--- config.mk ---
export PLATFORM = asap7
export DESIGN_NAME = opsum_fifo_ctrl
export DESIGN_NICKNAME = d
export VERILOG_FILES = /design/src/rtl/opsum_fifo_ctrl.sv
export SDC_FILE = /design/constraint.sdc
export NUM_CORES = 1
export LEC_CHECK = 0
export BUFFER_PORTS_ARGS = -buffer_cell BUFx3_ASAP7_75t_R
export CAP_MARGIN = 20
export CORE_AREA = 1 1 16.7 16.9
export CORNER = WC
export CTS_CLUSTER_DIAMETER = 40
export DETAILED_ROUTE_END_ITERATION = 7
export DIE_AREA = 0 0 17.7 17.9
export HOLD_SLACK_MARGIN = 8.0
export PLACE_DENSITY = 0.8
export SYNTH_ARGS = -nofsm -noshare
export SYNTH_HDL_FRONTEND = slang
export SYNTH_SLANG_ARGS = --single-unit
export TNS_END_PERCENT = 5
--- constraint.sdc ---
# times in ps, capacitances in fF
create_clock -name clk -period 2130 [get_ports clk]
set_input_delay 426 -clock clk [delete_from_list [all_inputs] [get_ports clk]]
set_output_delay 426 -clock clk [all_outputs]
set_load 1 [all_outputs]
--- src/rtl/opsum_fifo_ctrl.sv ---
// -----------------------------------------------------------------------------
// opsum_fifo_ctrl
// Drain-side controller for the output-psum FIFO. It pops psums fed by the PE
// array, requests GLB write slots from the arbiter, and writes each psum as
// one 16-bit half-word to consecutive GLB byte addresses from a per-tile base.
//
// Optional feature macro: OPSUM_RELU_EN
//   defined   -> psums are treated as signed and negative values are written
//                as zero (ReLU before lane mapping)
//   undefined -> psums are written unmodified
//
// Ports:
//   clk, rst_n                 clock, async active-low reset
//   opsum_fifo_reset_i         synchronous clear of state, counters, pointer
//   opsum_need_drain_i         start a drain task (sampled in IDLE only)
//   opsum_drain_num_i          number of psums in this task
//   opsum_fifo_base_addr_i     GLB byte base address (bit 0 ignored)
//   fifo_glb_busy_i            GLB port busy with another FIFO
//   opsum_fifo_empty_i         opsum FIFO empty
//   opsum_fifo_pop_data_i      FIFO head (first-word-fall-through)
//   opsum_fifo_pop_o           pop strobe
//   opsum_write_req_o          write request to arbiter
//   opsum_permit_write_i       arbiter grant for this cycle
//   opsum_glb_write_addr_o     GLB byte address
//   opsum_glb_write_data_o     GLB write data
//   opsum_glb_web_o            byte write enables, active high
//   opsum_is_DRAIN_state_o     high in DRAIN (FSM state visibility)
//   opsum_fifo_done_o          high in IDLE  (FSM state visibility)
//
// Handshake: opsum_write_req_o is a valid-style request that depends only on
// current state and inputs; a write fires in any cycle where request and
// opsum_permit_write_i are both high. The pop, byte enables, data and address
// of that write are presented in the same cycle; the GLB captures them on the
// next clock edge. A permit without a request has no effect.
// -----------------------------------------------------------------------------
module opsum_fifo_ctrl #(
  parameter int PSUM_W    = 16,
  parameter int BURST_MAX = 4
) (
  input  logic              clk,
  input  logic              rst_n,
  input  logic              opsum_fifo_reset_i,
  input  logic              opsum_need_drain_i,
  input  logic [31:0]       opsum_drain_num_i,
  input  logic [31:0]       opsum_fifo_base_addr_i,
  input  logic              fifo_glb_busy_i,
  input  logic              opsum_fifo_empty_i,
  input  logic [PSUM_W-1:0] opsum_fifo_pop_data_i,
  output logic              opsum_fifo_pop_o,
  output logic              opsum_write_req_o,
  input  logic              opsum_permit_write_i,
  output logic [31:0]       opsum_glb_write_addr_o,
  output logic [31:0]       opsum_glb_write_data_o,
  output logic [3:0]        opsum_glb_web_o,
  output logic              opsum_is_DRAIN_state_o,
  output logic              opsum_fifo_done_o
);

  localparam int BW = $clog2(BURST_MAX + 1);

  typedef enum logic [1:0] {
    S_IDLE  = 2'd0,
    S_DRAIN = 2'd1,
    S_WAIT  = 2'd2
  } state_e;

  state_e          state_q, state_d;
  logic [31:0]     drain_num_q, drain_num_d;
  logic [31:0]     wr_cnt_q, wr_cnt_d;
  logic [31:0]     wr_ptr_q, wr_ptr_d;
  logic [BW-1:0]   burst_cnt_q, burst_cnt_d;

  logic            req;
  logic            fire;
  logic [31:0]     addr;
  logic [PSUM_W-1:0] psum_w;

  // Request is purely combinational; the burst cap forces one idle cycle
  // after BURST_MAX back-to-back grants because burst_cnt clears on that gap.
  assign req = (state_q == S_DRAIN) && !opsum_fifo_reset_i && !opsum_fifo_empty_i &&
               !fifo_glb_busy_i && (burst_cnt_q < BW'(BURST_MAX)) &&
               (wr_cnt_q < drain_num_q);
  assign fire = req && opsum_permit_write_i;

  // Half-word addressing: base aligned to 2 bytes, pointer counts half-words.
  assign addr = {opsum_fifo_base_addr_i[31:1], 1'b0} + (wr_ptr_q << 1);

`ifdef OPSUM_RELU_EN
  assign psum_w = opsum_fifo_pop_data_i[PSUM_W-1] ? '0 : opsum_fifo_pop_data_i;
`else
  assign psum_w = opsum_fifo_pop_data_i;
`endif

  assign opsum_write_req_o      = req;
  assign opsum_fifo_pop_o       = fire;
  assign opsum_glb_write_addr_o = addr;
  assign opsum_glb_web_o        = !fire   ? 4'b0000 :
                                  addr[1] ? 4'b1100 : 4'b0011;
  assign opsum_glb_write_data_o = !fire   ? 32'h0 :
                                  addr[1] ? {psum_w, 16'h0000} : {16'h0000, psum_w};
  assign opsum_is_DRAIN_state_o = (state_q == S_DRAIN);
  assign opsum_fifo_done_o      = (state_q == S_IDLE);

  always_comb begin
    state_d     = state_q;
    drain_num_d = drain_num_q;
    wr_cnt_d    = wr_cnt_q;
    wr_ptr_d    = wr_ptr_q;
    burst_cnt_d = fire ? burst_cnt_q + BW'(1) : '0;

    if (fire) begin
      wr_cnt_d = wr_cnt_q + 32'd1;
      wr_ptr_d = wr_ptr_q + 32'd1;
    end

    case (state_q)
      S_IDLE: begin
        wr_cnt_d = '0;
        // A zero-length task is dropped so no request is ever raised.
        if (opsum_need_drain_i && (opsum_drain_num_i != 32'd0)) begin
          drain_num_d = opsum_drain_num_i;
          state_d     = S_DRAIN;
        end
      end
      S_DRAIN: begin
        if (fifo_glb_busy_i) begin
          state_d = S_WAIT;
        end else if (fire && (wr_cnt_q == drain_num_q - 32'd1)) begin
          state_d  = S_IDLE;
          wr_cnt_d = '0;
        end
      end
      S_WAIT: begin
        if (!fifo_glb_busy_i) state_d = S_DRAIN;
      end
      default: state_d = S_IDLE;
    endcase

    if (opsum_fifo_reset_i) begin
      state_d     = S_IDLE;
      drain_num_d = '0;
      wr_cnt_d    = '0;
      wr_ptr_d    = '0;
      burst_cnt_d = '0;
    end
  end

  always_ff @(posedge clk or negedge rst_n) begin
    if (!rst_n) begin
      state_q     <= S_IDLE;
      drain_num_q <= '0;
      wr_cnt_q    <= '0;
      wr_ptr_q    <= '0;
      burst_cnt_q <= '0;
    end else begin
      state_q     <= state_d;
      drain_num_q <= drain_num_d;
      wr_cnt_q    <= wr_cnt_d;
      wr_ptr_q    <= wr_ptr_d;
      burst_cnt_q <= burst_cnt_d;
    end
  end

endmodule

* Word-level counts from Yosys, hierarchy flattened
Index checks and enable logic that the tools add are counted.
W data, S select, Z words.
** Storage, ports and cells
- Register bits :: 101
- Latch bits :: 0
- Bits in writable memories :: 0
- ROM bits :: 0
- Input bits :: 87
- Memories :: 0
** Cells by class
- $add $sub $neg :: 5
- Multiply operators :: 0
- Divide/modulo/power cells :: 0
- $lt $le $gt $ge :: 2
- Equality and inequality tests :: 6
- Shifts and indexed selects :: 0
- Muxes and demuxes :: 22
- Bitwise logic cells :: 0
- Reductions and logical operators :: 18
** Operator list (number)
- $mux W32 :: 11
- $add A32 B1 Y32 const B :: 2
- $pmux W32 S2 :: 1
- $add A32 B32 Y32 :: 1
- $eq A32 B32 Y1 :: 1
- $lt A32 B32 Y1 :: 1
- $reduce_bool A32 Y1 :: 1
- $sub A32 B1 Y32 const B :: 1
- $mux W2 :: 5
- $logic_and A1 B1 Y1 :: 8
- $mux W4 :: 2
- $mux W3 :: 2
- $pmux W2 S3 :: 1
- $reduce_bool A2 Y1 :: 3
- $ne A4 B3 Y1 const B :: 1
- $add A3 B1 Y3 const B :: 1
- $logic_not A1 Y1 :: 3
- $lt A3 B3 Y1 const B :: 1
- $ne A3 B2 Y1 const B :: 1
- $ne A3 B3 Y1 const B :: 1
- $reduce_and A3 Y1 :: 1
- $eq A2 B1 Y1 const B :: 1
- $eq A2 B2 Y1 const B :: 1
- $logic_not A2 Y1 :: 1
- $reduce_and A2 Y1 :: 1

* Longest topological paths before layout
Gate-level depths: netlist (run 1).
- Depth in word-level cells :: 12
- Depth in mapped cells :: 13
- Depth with buffers taken out :: 11

* Worst setup path before layout (run 1)
OpenSTA, ideal clock, no wires.
- Path kind :: input to output
- Start point :: input opsum_fifo_reset_i
- End point :: output opsum_glb_write_data_o[23]
- Arrival :: 904.4 ps
- Data required time :: 1704.0 ps
- Setup slack :: 799.6 ps
- Stages :: 10
- Path buffers :: 3
- Path through :: BUFx2 OR4x1 OR3x1 OR3x1 AO211x2 AO211x2 BUFx2 INVx1 BUFx2 AND3x1
** Between the ends
- Longest elaborated chain between the ends :: 8
** RTL lines
- start, declared :: RTL line 42 : input logic opsum_fifo_reset_i,
- $logic_not A1 Y1 :: RTL line 80 : assign req = (state_q == S_DRAIN) && !opsum_fifo_reset_i && !opsum_fifo_empty_i &&
- $logic_and A1 B1 Y1 (3 in a row) :: RTL line 80
- $logic_and A1 B1 Y1 (2 in a row) :: RTL line 81 : !fifo_glb_busy_i && (burst_cnt_q < BW'(BURST_MAX)) &&
- $logic_and A1 B1 Y1 :: RTL line 83 : assign fire = req && opsum_permit_write_i;
- named net opsum_fifo_pop_o :: RTL line 49 : output logic opsum_fifo_pop_o,
- $mux W32 :: RTL line 99 : assign opsum_glb_write_data_o = !fire ? 32'h0 :
- end, declared :: RTL line 53 : output logic [31:0] opsum_glb_write_data_o,
The timed path passes the listed nets, and every way through them passes these cells.

* Final worst setup path (run 1)
- Start point :: input opsum_fifo_reset_i
- End point :: output opsum_glb_write_data_o[31]
** Between the ends
- Longest elaborated chain between the ends :: 8
** RTL lines (RTL line)
- $logic_not A1 Y1 :: 80
- $logic_and A1 B1 Y1 (3 in a row) :: 80
- $logic_and A1 B1 Y1 (2 in a row) :: 81
- $logic_and A1 B1 Y1 :: 83
- $mux W32 :: 99
Every way passes these cells.

==> flow_metrics.py, run 1 <==
metrics = {
    "logic_synthesis": {
        "ys_warn_count": 1,
        "ys_seq_elements": 100,
        "synth_area_um2": 133.6,
        "synth_top_cell_by_area": "DFFASRHQNx1",
        "synth_cell_types": 39,
        "synth.area.top_cells": "DFFASRHQNx1 28%, XNOR2x2 13%, AND3x1 7.3%",
        "yosysSeqAreaShare_pct": 28.37,
        "synthDominantCellAreaShare_pct": 28.37,
        "netlist_instances": 1051,
        "avgSynthCellArea_um2": 0.1271,
    },
    "clock_network": {
        "insertion_delay_ps": 104,
        "clk_path_buf_depth": 2,
        "ctsHoldBuffers": 0,
        "cts_tree": "built",
        "cts.sinks": 100,
        "cts_made_buffers": 9,
        "cts_setup_buffers": 0,
        "root_buffer": "BUFx4",
        "cts_resized": 0,
        "clk_pin_slew_ps": 52,
        "htree_levels": 3,
    },
    "worst_setup_path": {
        "rr_endpoint": "wr_cnt_q[25]",
        "cpPeakStageDelay_ps": 151,
        "path_delay_family": "simple AND/OR/NAND/NOR gates",
        "rr_worst_depth": 10,
        "regToRegSetupSlack_ps": 1237,
        "cp-end-kind": "output pin",
        "path_cells": "BUFx3 > OR4x1 > OR3x1 > OR3x1 > AO211x2 > AO211x2 > INVx1 > AND3x1 > BUFx3",
        "critPathCapture": "opsum_glb_write_data_o[31]",
        "required_ps": 1704,
        "criticalPathCategory": "in -> out",
        "crit_fanout": 40,
        "cp.depth": 9,
        "crit_arrival_ps": 1029,
        "slowest_stage": "INVx1",
        "start_kind": "primary input",
        "crit_buf_inv": 3,
        "critPathLaunch": "opsum_fifo_reset_i",
        "worstReg2RegStart": "wr_cnt_q[15]",
    },
    "layout": {
        "nets": 1349,
        "num_antenna_cells": 0,
        "drive_gt1_share_pct": 38.47,
        "area_delta_synth_final_pct": 14.56,
    },
    "placement": {
        "gp_congestion": 0.5868,
        "hpwl_mm": 2.209,
        "numPortBuffers": 156,
        "post-place-ws_ps": 685.0,
    },
    "power": {
        "p_per_area_nw_per_um2": 611.5,
        "power_leakage_nw": 1795,
        "ir_drop_mv": 0.2954,
    },
    "routing": {
        "antenna_left": 0,
        "vias": 10157,
        "routed_wl_mm": 2.759,
        "drt-m2-wl_um": 993,
        "route.m4.wl_um": 268,
        "avgRoutedWirePerCell_um": 1.996,
        "drt_iter0_drc": 198,
        "vias_per_cell": 7.349,
        "remaining_drc_errors": 0,
        "first_pass_iters": 3,
        "wl_m3_mm": 1.410,
    },
    "sta": {
        "grt_setup_unrepaired": "no",
        "drv_slew": 0,
        "period_minus_slack_ps": 1455,
        "clock.fmax_ghz": 0.6875,
        "hold_violations": 0,
        "period_share_pct": 68.29,
        "fin_tns_setup_ps": 0,
        "fin_ws_ps": 675.4,
        "slew_headroom_pct": 26.11,
        "skew_ps": 11.52,
        "holdWs_ps": 96.11,
        "worstMarginPinSlew_ps": 236.5,
        "setup_violations": 0,
    },
    "floorplan": {
        "placeableCoreArea_um2": 245.2,
        "dieHeight_um": 17.90,
        "rows": 58,
        "start_util_pct": 54.48,
        "io_pins": 159,
        "die_area_um2": 316.8,
        "fp.dieW_um": 17.70,
    },
    "run_status": {
        "status": "complete, no violations",
    },
    "global_route": {
        "grt_max_degree": 59,
        "grt-ovfl-total": 0,
        "grt_pass1_vias": 9340,
        "grt_pass1_wl_mm": 4.421,
        "grt_usage_pct": 10.39,
    },
    "hold_path": {
        "hold_path.class": "reg -> reg",
    },
    "run": {
        "drv_cap": 0,
    },
}
## metrics by stage
| stage | power (mW) | utilization [%] | instance area [µm²] | std cells |
|---|---|---|---|---|
| after floorplan | 0.05976 | - | 137.9 | 1150 |
| after detailed placement | 0.06854 | 61.50 | 150.8 | 1366 |
| after CTS | 0.09383 | 62.41 | 153.1 | 1382 |
| final | 0.09360 | 62.41 | 153.1 | 1382 |
| after global routing | 0.09741 | 62.41 | 153.1 | 1382 |
| after global placement | 0.06822 | 61.50 | 150.8 | 1366 |
## layer usage
metal	GRT usage (%)	share of wire [%]
M2	24.14	36
M3	21.68	51
M4	1.997	9.7
M5	2.749	3.1
M6	0	0
M7	0	0
## synth_stat cells
library cell / number
OAI22x1: 11
AND3x1: 112
AO22x1: 7
BUFx6f: 1
AND2x2: 79
AO32x1: 6
AOI211x1: 5
INVx1: 118
AO221x1: 5
AND4x2: 1
FAx1: 1
AND5x2: 2
OAI21x1: 23
AO21x1: 68
NOR3x1: 3
MAJx2: 25
TIEHIx1: 1
AOI22x1: 2
AND4x1: 24
NOR2x1: 21
OR3x1: 36
OA21x2: 19
BUFx2: 56
OR5x1: 26
OA31x2: 1
NAND3x1: 1
AND5x1: 4
AO211x2: 7
AND2x4: 1
BUFx3: 3
AOI21x1: 14
OR4x1: 37
NAND2x1: 55
XOR2x2: 21
DFFASRHQNx1: 100
TIELOx1: 1
XNOR2x2: 108
OR2x2: 16
OA211x2: 30
## how the worst min path moves through the flow
stage                            start            to  cells after the start
after floorplan           wr_cnt_q[31]  wr_cnt_q[31]                      1
after CTS                 wr_cnt_q[31]  wr_cnt_q[31]                      1
final                     wr_cnt_q[31]  wr_cnt_q[31]                      1
after global placement    wr_cnt_q[31]  wr_cnt_q[31]                      1
after detailed placement  wr_cnt_q[31]  wr_cnt_q[31]                      1
after global routing      wr_cnt_q[31]  wr_cnt_q[31]                      1
## cells in the final DEF (no fill, tap or decap), types with 16 or more instances in the layout
cell,synthesis,routed
XOR2x2,21,21
MAJx2,25,25
NAND2x1,55,55
XNOR2x2,108,108
OAI21x1,23,23
AND4x1,24,24
DFFASRHQNx1,100,100
TIEHIx1,1,100
AO21x1,68,68
NOR2x1,21,21
OA211x2,30,30
INVx1,118,117
OR2x2,16,16
OR4x1,37,37
OR5x1,26,26
BUFx3,3,156
AND3x1,112,112
AND2x2,79,79
OA21x2,19,19
OR3x1,36,36
## kinds of logic (layout without fill, tap and decap cells)
kind of cell	Yosys count	count (layout)	synth area share, %
adder cells (fa/ha/maj)	26	26	2.608
other	2	101	0.06547
AND/OR/NAND/NOR	418	418	29.28
buffers and inverters	178	294	7.224
flip-flops	100	100	28.37
XOR/XNOR	129	129	15.48
AO/OA/AOI/OAI	198	198	16.97
## power breakdown
part	switching, mW	total (mW)	internal, mW
clock	0.0173	0.0257	0.00839
sequential	0.00303	0.0315	0.0282
combinational	0.0169	0.0364	0.0180
total	0.0372	0.0936	0.0546
## state kept, by name, indices dropped and copies added (netlist names)
signal,cells
burst_cnt_q,3
drain_num_q,32
state_q,2
wr_cnt_q,32
wr_ptr_q,31
## area by class of cell
cell class,instances,area (µm²)
Fill cell,1347,92.17
Multi-Input combinational cell,771,85.96
Sequential cell,100,37.91
Timing Repair Buffer,160,13.97
Inverter,118,5.176
Tie cell,101,4.418
Tap cell,116,3.383
Clock inverter,7,1.327
Clock buffer,9,0.9185
## worst reg2reg max path: stages, from the launching register on
cell	delay, ps
DFFASRHQNx1	163
XNOR2x2	73
AND2x2	34
AND4x1	48
AND3x1	39
AO21x1	45
AO211x2	137
BUFx2	130
OR5x1	73
AND2x4	68
AND3x1	61
No activity file was read; power rests on OpenSTA's default activity.
==> inputs of run 2 (changes only) <==
--- a/config.mk
+++ b/config.mk
@@ -5,15 +5,16 @@
 export SDC_FILE = /design/constraint.sdc
 export NUM_CORES = 1
 export LEC_CHECK = 0
+export ABC_AREA = 1
 export BUFFER_PORTS_ARGS = -buffer_cell BUFx3_ASAP7_75t_R
 export CAP_MARGIN = 20
-export CORE_AREA = 1 1 16.7 16.9
+export CORE_AREA = 1 1 18.3 18.5
 export CORNER = WC
 export CTS_CLUSTER_DIAMETER = 40
 export DETAILED_ROUTE_END_ITERATION = 7
-export DIE_AREA = 0 0 17.7 17.9
+export DIE_AREA = 0 0 19.3 19.5
 export HOLD_SLACK_MARGIN = 8.0
-export PLACE_DENSITY = 0.8
+export PLACE_DENSITY = 0.81
 export SYNTH_ARGS = -nofsm -noshare
 export SYNTH_HDL_FRONTEND = slang
 export SYNTH_SLANG_ARGS = --single-unit
==> constraint.sdc (replaced) <==
# times in ps, capacitances in fF
create_clock -name clk -period 1315 [get_ports clk]
set_input_delay 263 -clock clk [delete_from_list [all_inputs] [get_ports clk]]
set_output_delay 263 -clock clk [all_outputs]
set_load 1 [all_outputs]
==> flow_metrics.py, run 2 <==
metrics = {
    "routing": {
        "avgRoutedWirePerCell_um": 1.769,
        "vias": 11413,
        "first_pass_iters": 4,
        "vias_per_cell": 6.674,
        "drt_iter0_drc": 187,
        "antenna_left": 0,
        "routed_wl_mm": 3.025,
        "remaining_drc_errors": 0,
    },
    "floorplan": {
        "placeableCoreArea_um2": 297.7,
        "fp.dieW_um": 19.30,
        "rows": 64,
        "io_pins": 159,
        "dieHeight_um": 19.50,
        "start_util_pct": 53.36,
        "die_area_um2": 376.4,
    },
    "logic_synthesis": {
        "ys_warn_count": 1,
        "yosysSeqAreaShare_pct": 23.87,
        "synth_top_cell_by_area": "DFFASRHQNx1",
        "netlist_instances": 1358,
        "synth_cell_types": 34,
        "synthDominantCellAreaShare_pct": 23.87,
        "synth_area_um2": 158.8,
        "async_flop_share_pct": 100.0,
        "netlist_top_cells_count": "191 x NOR2x1, 186 x INVx1, 172 x NAND2x1",
        "synth_most_common_cell": "NOR2x1",
        "avgSynthCellArea_um2": 0.1170,
        "synth_ff_type": "DFFASRHQNx1",
        "synth.area.top_cells": "DFFASRHQNx1 24%, NOR2x1 11%, NAND2x1 9.5%",
        "ys_seq_elements": 100,
    },
    "global_route": {
        "grt-ovfl-total": 0,
        "grt_max_degree": 69,
        "grt_pass1_vias": 10525,
        "grt_pass1_wl_mm": 4.847,
        "grt_usage_pct": 9.771,
    },
    "hold_path": {
        "whs_path_depth": 1,
        "hold_path.class": "reg -> reg",
    },
    "sta": {
        "worstMarginPinSlew_ps": 235.1,
        "hold_violations": 0,
        "skew_ps": 8.460,
        "setup_violations": 0,
        "grt_setup_unrepaired": "no",
        "period_share_pct": 82.34,
        "fin_tns_setup_ps": 0,
        "clock.fmax_ghz": 0.9235,
        "period_minus_slack_ps": 1083,
        "slew_headroom_pct": 26.54,
        "drv_slew": 0,
    },
    "worst_setup_path": {
        "worstReg2RegStart": "wr_cnt_q[22]",
        "cpPeakStageDelay_ps": 82,
        "rr_worst_depth": 12,
        "crit_fanout": 68,
        "regToRegSetupSlack_ps": 560,
        "critPathCapture": "opsum_glb_write_data_o[11]",
        "criticalPathCategory": "in -> out",
        "start_kind": "primary input",
        "path_cells": "BUFx3 > INVx3 > AND3x1 > AND2x2 > NAND3x1 > NOR2x1 > NAND2x1 > AOI211x1 > BUFx6f > AND3x1 > BUFx3",
        "slowest_stage": "BUFx6f",
        "required_ps": 1052,
        "critPathLaunch": "opsum_fifo_reset_i",
        "rr_endpoint": "wr_cnt_q[19]",
        "crit_arrival_ps": 820,
        "cp-end-kind": "output pin",
    },
    "clock_network": {
        "root_buffer": "BUFx4",
        "cts.sinks": 100,
        "clk_pin_slew_ps": 46,
        "htree_levels": 3,
        "clk_path_buf_depth": 2,
        "cts_setup_buffers": 0,
        "cts_made_buffers": 9,
        "ctsHoldBuffers": 0,
        "cts_tree": "built",
        "cts_resized": 0,
        "insertion_delay_ps": 99,
    },
    "placement": {
        "dp_cells": 1695,
        "gp_congestion": 0.5697,
        "dpl_cell_area_um2": 176.8,
        "hpwl_mm": 2.512,
        "numPortBuffers": 156,
    },
    "layout": {
        "area_delta_synth_final_pct": 12.35,
        "biggestRegsByFlops": "drain_num_q (32), wr_cnt_q (32), wr_ptr_q (31)",
        "final_area_um2": 178.5,
        "drive_gt1_share_pct": 29.96,
        "final_common_cell": "NOR2x1",
        "nets": 1666,
        "num_antenna_cells": 0,
        "instances_no_fill": 1710,
        "most-common-layout-cells": "191 x NOR2x1, 185 x INVx1, 172 x NAND2x1",
        "finalCoreUtilization_pct": 59.95,
    },
    "run_status": {
        "status": "complete, no violations",
    },
    "power": {
        "power_leakage_nw": 2048,
        "ir_drop_mv": 0.6679,
        "finalPower_uw": 161.3,
        "p_per_area_nw_per_um2": 903.8,
    },
    "run": {
        "drv_cap": 0,
    },
}
run 2: cell count changes after synthesis, moves of 30 or more:
cell	before	now
AND3x1	112	77
INVx1	118	186
NAND2x1	55	172
NOR2x1	21	191
XNOR2x2	108	52
OAI21x1	23	56
OA211x2	30	0
XOR2x2	21	79
run 2: layout make-up:
cell class              instances  area, µm²
flip-flops and latches        100      37.91
repair buffers                162      14.30
tie cells                     101      4.418
well taps                     128      3.732
clock buffers                  11      1.327
fillers                      1631      119.2
multi-input cells            1017      108.2
inverters                     187      8.223
clock inverters                 4     0.3791
run 2: worst min-delay path by stage:
| stage | endpoint | startpoint |
|---|---|---|
| after global placement | wr_ptr_q[3] | wr_ptr_q[3] |
| after CTS | wr_ptr_q[3] | wr_ptr_q[3] |
| after floorplan | wr_ptr_q[3] | wr_ptr_q[3] |
| final | wr_ptr_q[3] | wr_ptr_q[3] |
| after global routing | wr_ptr_q[3] | wr_ptr_q[3] |
| after detailed placement | wr_ptr_q[3] | wr_ptr_q[3] |
run 2: power by group:
part | switching [mW] | leakage, nW | internal (mW) | total, mW
combinational | 0.0392 | 1830 | 0.0288 | 0.0698
clock | 0.0243 | 29.7 | 0.0161 | 0.0404
sequential | 0.00498 | 190 | 0.0459 | 0.0510
run 2: routing by layer:
metal	global-route usage (%)	up-vias	wire, µm	part of all wire [%]
M3	20.51	511	1539	51
M5	2.662	0	95	3.1
M7	0	-	0	0
M6	0	0	0	0
M1	-	4628	-	-
M2	22.63	6183	1137	38
M4	1.644	91	253	8.4
run 2: critical path, delay by kind of cell:
kind                   cells  cell delay (ps)
and+or+nand+nor            6              239
AOI/OAI and AO/OA          1               31
buffers and inverters      4              246
run 2: through the flow:
| step | hold WS (ps) | setup slack, ps |
|---|---|---|
| floorplan | 79.30 | 345.2 |
| global placement | 81.53 | 252.3 |
| detailed placement | 82.65 | 244.7 |
| CTS | 81.95 | 241.8 |
| global route | 84.03 | 216.5 |
| finish | 81.08 | 232.2 |
run 2: cell families after synthesis:
| logic type | Yosys count | synth area share [%] |
|---|---|---|
| flops | 100 | 23.87 |
| xor+xnor | 131 | 13.23 |
| compound gates | 222 | 14.60 |
| other cells | 2 | 0.05508 |
| fa+ha+maj | 23 | 1.946 |
| simple gates | 641 | 38.33 |
| buf+inv | 239 | 7.977 |
==> inputs of run 3 (changes only) <==
==> constraint.sdc (replaced) <==
# times in ps, capacitances in fF
create_clock -name clk -period 994 [get_ports clk]
set_input_delay 198.8 -clock clk [delete_from_list [all_inputs] [get_ports clk]]
set_output_delay 198.8 -clock clk [all_outputs]
set_load 1 [all_outputs]
==> flow_metrics.py, run 3 (synthesis gave the netlist of run 2 again) <==
metrics = {
    "global_route": {
        "grt_pass1_wl_mm": 4.887,
        "grt_pass1_vias": 10824,
        "grt-ovfl-total": 0,
        "grt_max_degree": 69,
        "grt_usage_pct": 9.815,
    },
    "routing": {
        "avgRoutedWirePerCell_um": 1.763,
        "remaining_drc_errors": 0,
        "route.m4.wl_um": 276,
        "antenna_left": 0,
        "drt_iter0_drc": 208,
        "drt-m2-wl_mm": 1.109,
        "routed_wl_mm": 3.020,
        "first_pass_iters": 7,
        "vias": 11481,
        "vias_per_cell": 6.702,
        "wl_m3_mm": 1.541,
    },
    "clock_network": {
        "clk_path_buf_depth": 2,
        "cts_setup_buffers": 0,
        "root_buffer": "BUFx4",
        "cts_resized": 0,
        "cts_tree": "built",
        "htree_levels": 3,
        "ctsHoldBuffers": 0,
        "cts_made_buffers": 9,
        "clk_pin_slew_ps": 45,
        "cts.sinks": 100,
        "insertion_delay_ps": 101,
    },
    "layout": {
        "area_delta_synth_final_pct": 12.35,
        "num_antenna_cells": 0,
        "final_area_um2": 178.5,
        "drive_gt1_share_pct": 30.09,
        "fill_cells": 1682,
        "nets": 1668,
        "biggestRegsByFlops": "drain_num_q (32), wr_cnt_q (32), wr_ptr_q (31)",
        "most-common-layout-cells": "191 x NOR2x1, 185 x INVx1, 172 x NAND2x1",
        "instances_no_fill": 1713,
        "final_common_cell": "NOR2x1",
    },
    "floorplan": {
        "io_pins": 159,
        "die_area_um2": 376.4,
        "placeableCoreArea_um2": 297.7,
        "start_util_pct": 53.36,
        "fp.dieW_um": 19.30,
        "rows": 64,
        "dieHeight_um": 19.50,
    },
    "sta": {
        "hold_violations": 0,
        "setup_violations": 0,
        "fin_tns_setup_ps": 0,
        "grt_setup_unrepaired": "no",
        "drv_slew": 0,
        "slew_headroom_pct": 23.78,
        "worstMarginPinSlew_ps": 243.9,
        "clock.fmax_ghz": 1.134,
        "period_minus_slack_ps": 881.6,
        "fin_ws_ps": 112.4,
        "skew_ps": 9.356,
        "period_share_pct": 88.70,
    },
    "placement": {
        "dp_cells": 1697,
        "dpl_cell_area_um2": 176.9,
        "post-place-ws_ps": 138.7,
        "numPortBuffers": 156,
        "hpwl_mm": 2.523,
        "gp_congestion": 0.5662,
    },
    "worst_setup_path": {
        "crit_fanout": 68,
        "cp-end-kind": "output pin",
        "cpPeakStageDelay_ps": 145,
        "required_ps": 795,
        "rr_worst_depth": 12,
        "path_cells": "XOR2x2 > NOR2x1 > AND3x1 > NAND2x1 > AO21x1 > NAND2x1 > AOI211x1 > BUFx6f > AND3x1 > BUFx3",
        "start_kind": "flip-flop",
        "slowest_stage": "DFFASRHQNx1",
        "crit_arrival_ps": 683,
        "criticalPathCategory": "reg -> out",
    },
    "hold_path": {
        "whs_path_depth": 1,
        "hold_path.class": "reg -> reg",
    },
    "power": {
        "ir_drop_mv": 0.7346,
        "power_leakage_nw": 2046,
        "p_per_area_nw_per_um2": 1169,
    },
    "run_status": {
        "status": "complete, no violations",
    },
    "run": {
        "drv_cap": 0,
    },
}
[run 3: changes by cell type in the layout (fill, tap and decap cells not counted), sizes merged]
cell,delta
INV,+3
[run 3: layer usage]
layer / up-vias / track usage, % / share of wire (%)
M7: - / 0 / 0
M6: 0 / 0 / 0
M5: 0 / 2.285 / 3.0
M4: 98 / 2.023 / 9.1
M3: 567 / 20.82 / 51
M2: 6183 / 22.45 / 37
M1: 4633 / - / -
[run 3: final cells by class]
type                            count  area (µm²)  share of cell area (%)
Multi-Input combinational cell   1017       108.2                   60.61
Sequential cell                   100       37.91                   21.24
Timing Repair Buffer              164       14.46                   8.105
Inverter                          187       8.223                   4.608
Tie cell                          101       4.418                   2.475
Tap cell                          128       3.732                   2.092
Clock buffer                        9      0.9185                  0.5147
Clock inverter                      7      0.6269                  0.3513
[run 3: where the power goes]
group | switching, mW | internal [mW] | total (mW)
logic | 0.0517 | 0.0382 | 0.0917
registers | 0.00656 | 0.0607 | 0.0674
clock network | 0.0335 | 0.0160 | 0.0495
[run 3: final timing paths]
check | start | endpoint | slack [ps]
hold / removal | wr_ptr_q[3] | wr_ptr_q[3] | 84
setup / recovery | wr_cnt_q[22] | opsum_glb_write_data_o[1] | 112
hold reg to reg | wr_ptr_q[3] | wr_ptr_q[3] | 84
setup reg to reg | wr_cnt_q[22] | wr_ptr_q[28] | 258
min in group asynchronous | rst_n | wr_ptr_q[2] | 126
max in group asynchronous | rst_n | drain_num_q[1] | 663
[run 3: metrics by stage]
| stage | utilization [%] | power, mW | hold slack [ps] |
|---|---|---|---|
| after global routing | 59.95 | 0.2172 | 87.71 |
| final | 59.95 | 0.2087 | 84.46 |
| after floorplan | - | 0.1437 | 79.30 |
| after detailed placement | 59.43 | 0.1612 | 85.48 |
| after CTS | 59.95 | 0.2097 | 84.55 |
| after global placement | 59.43 | 0.1599 | 82.26 |
[run 3: worst max-delay path: cells and delay by family, from the launching register on]
| family | cells | cell delay, ps |
|---|---|---|
| xor+xnor | 1 | 80 |
| flops | 1 | 145 |
| buf+inv | 2 | 107 |
| compound gates | 2 | 59 |
| simple gates | 5 | 163 |
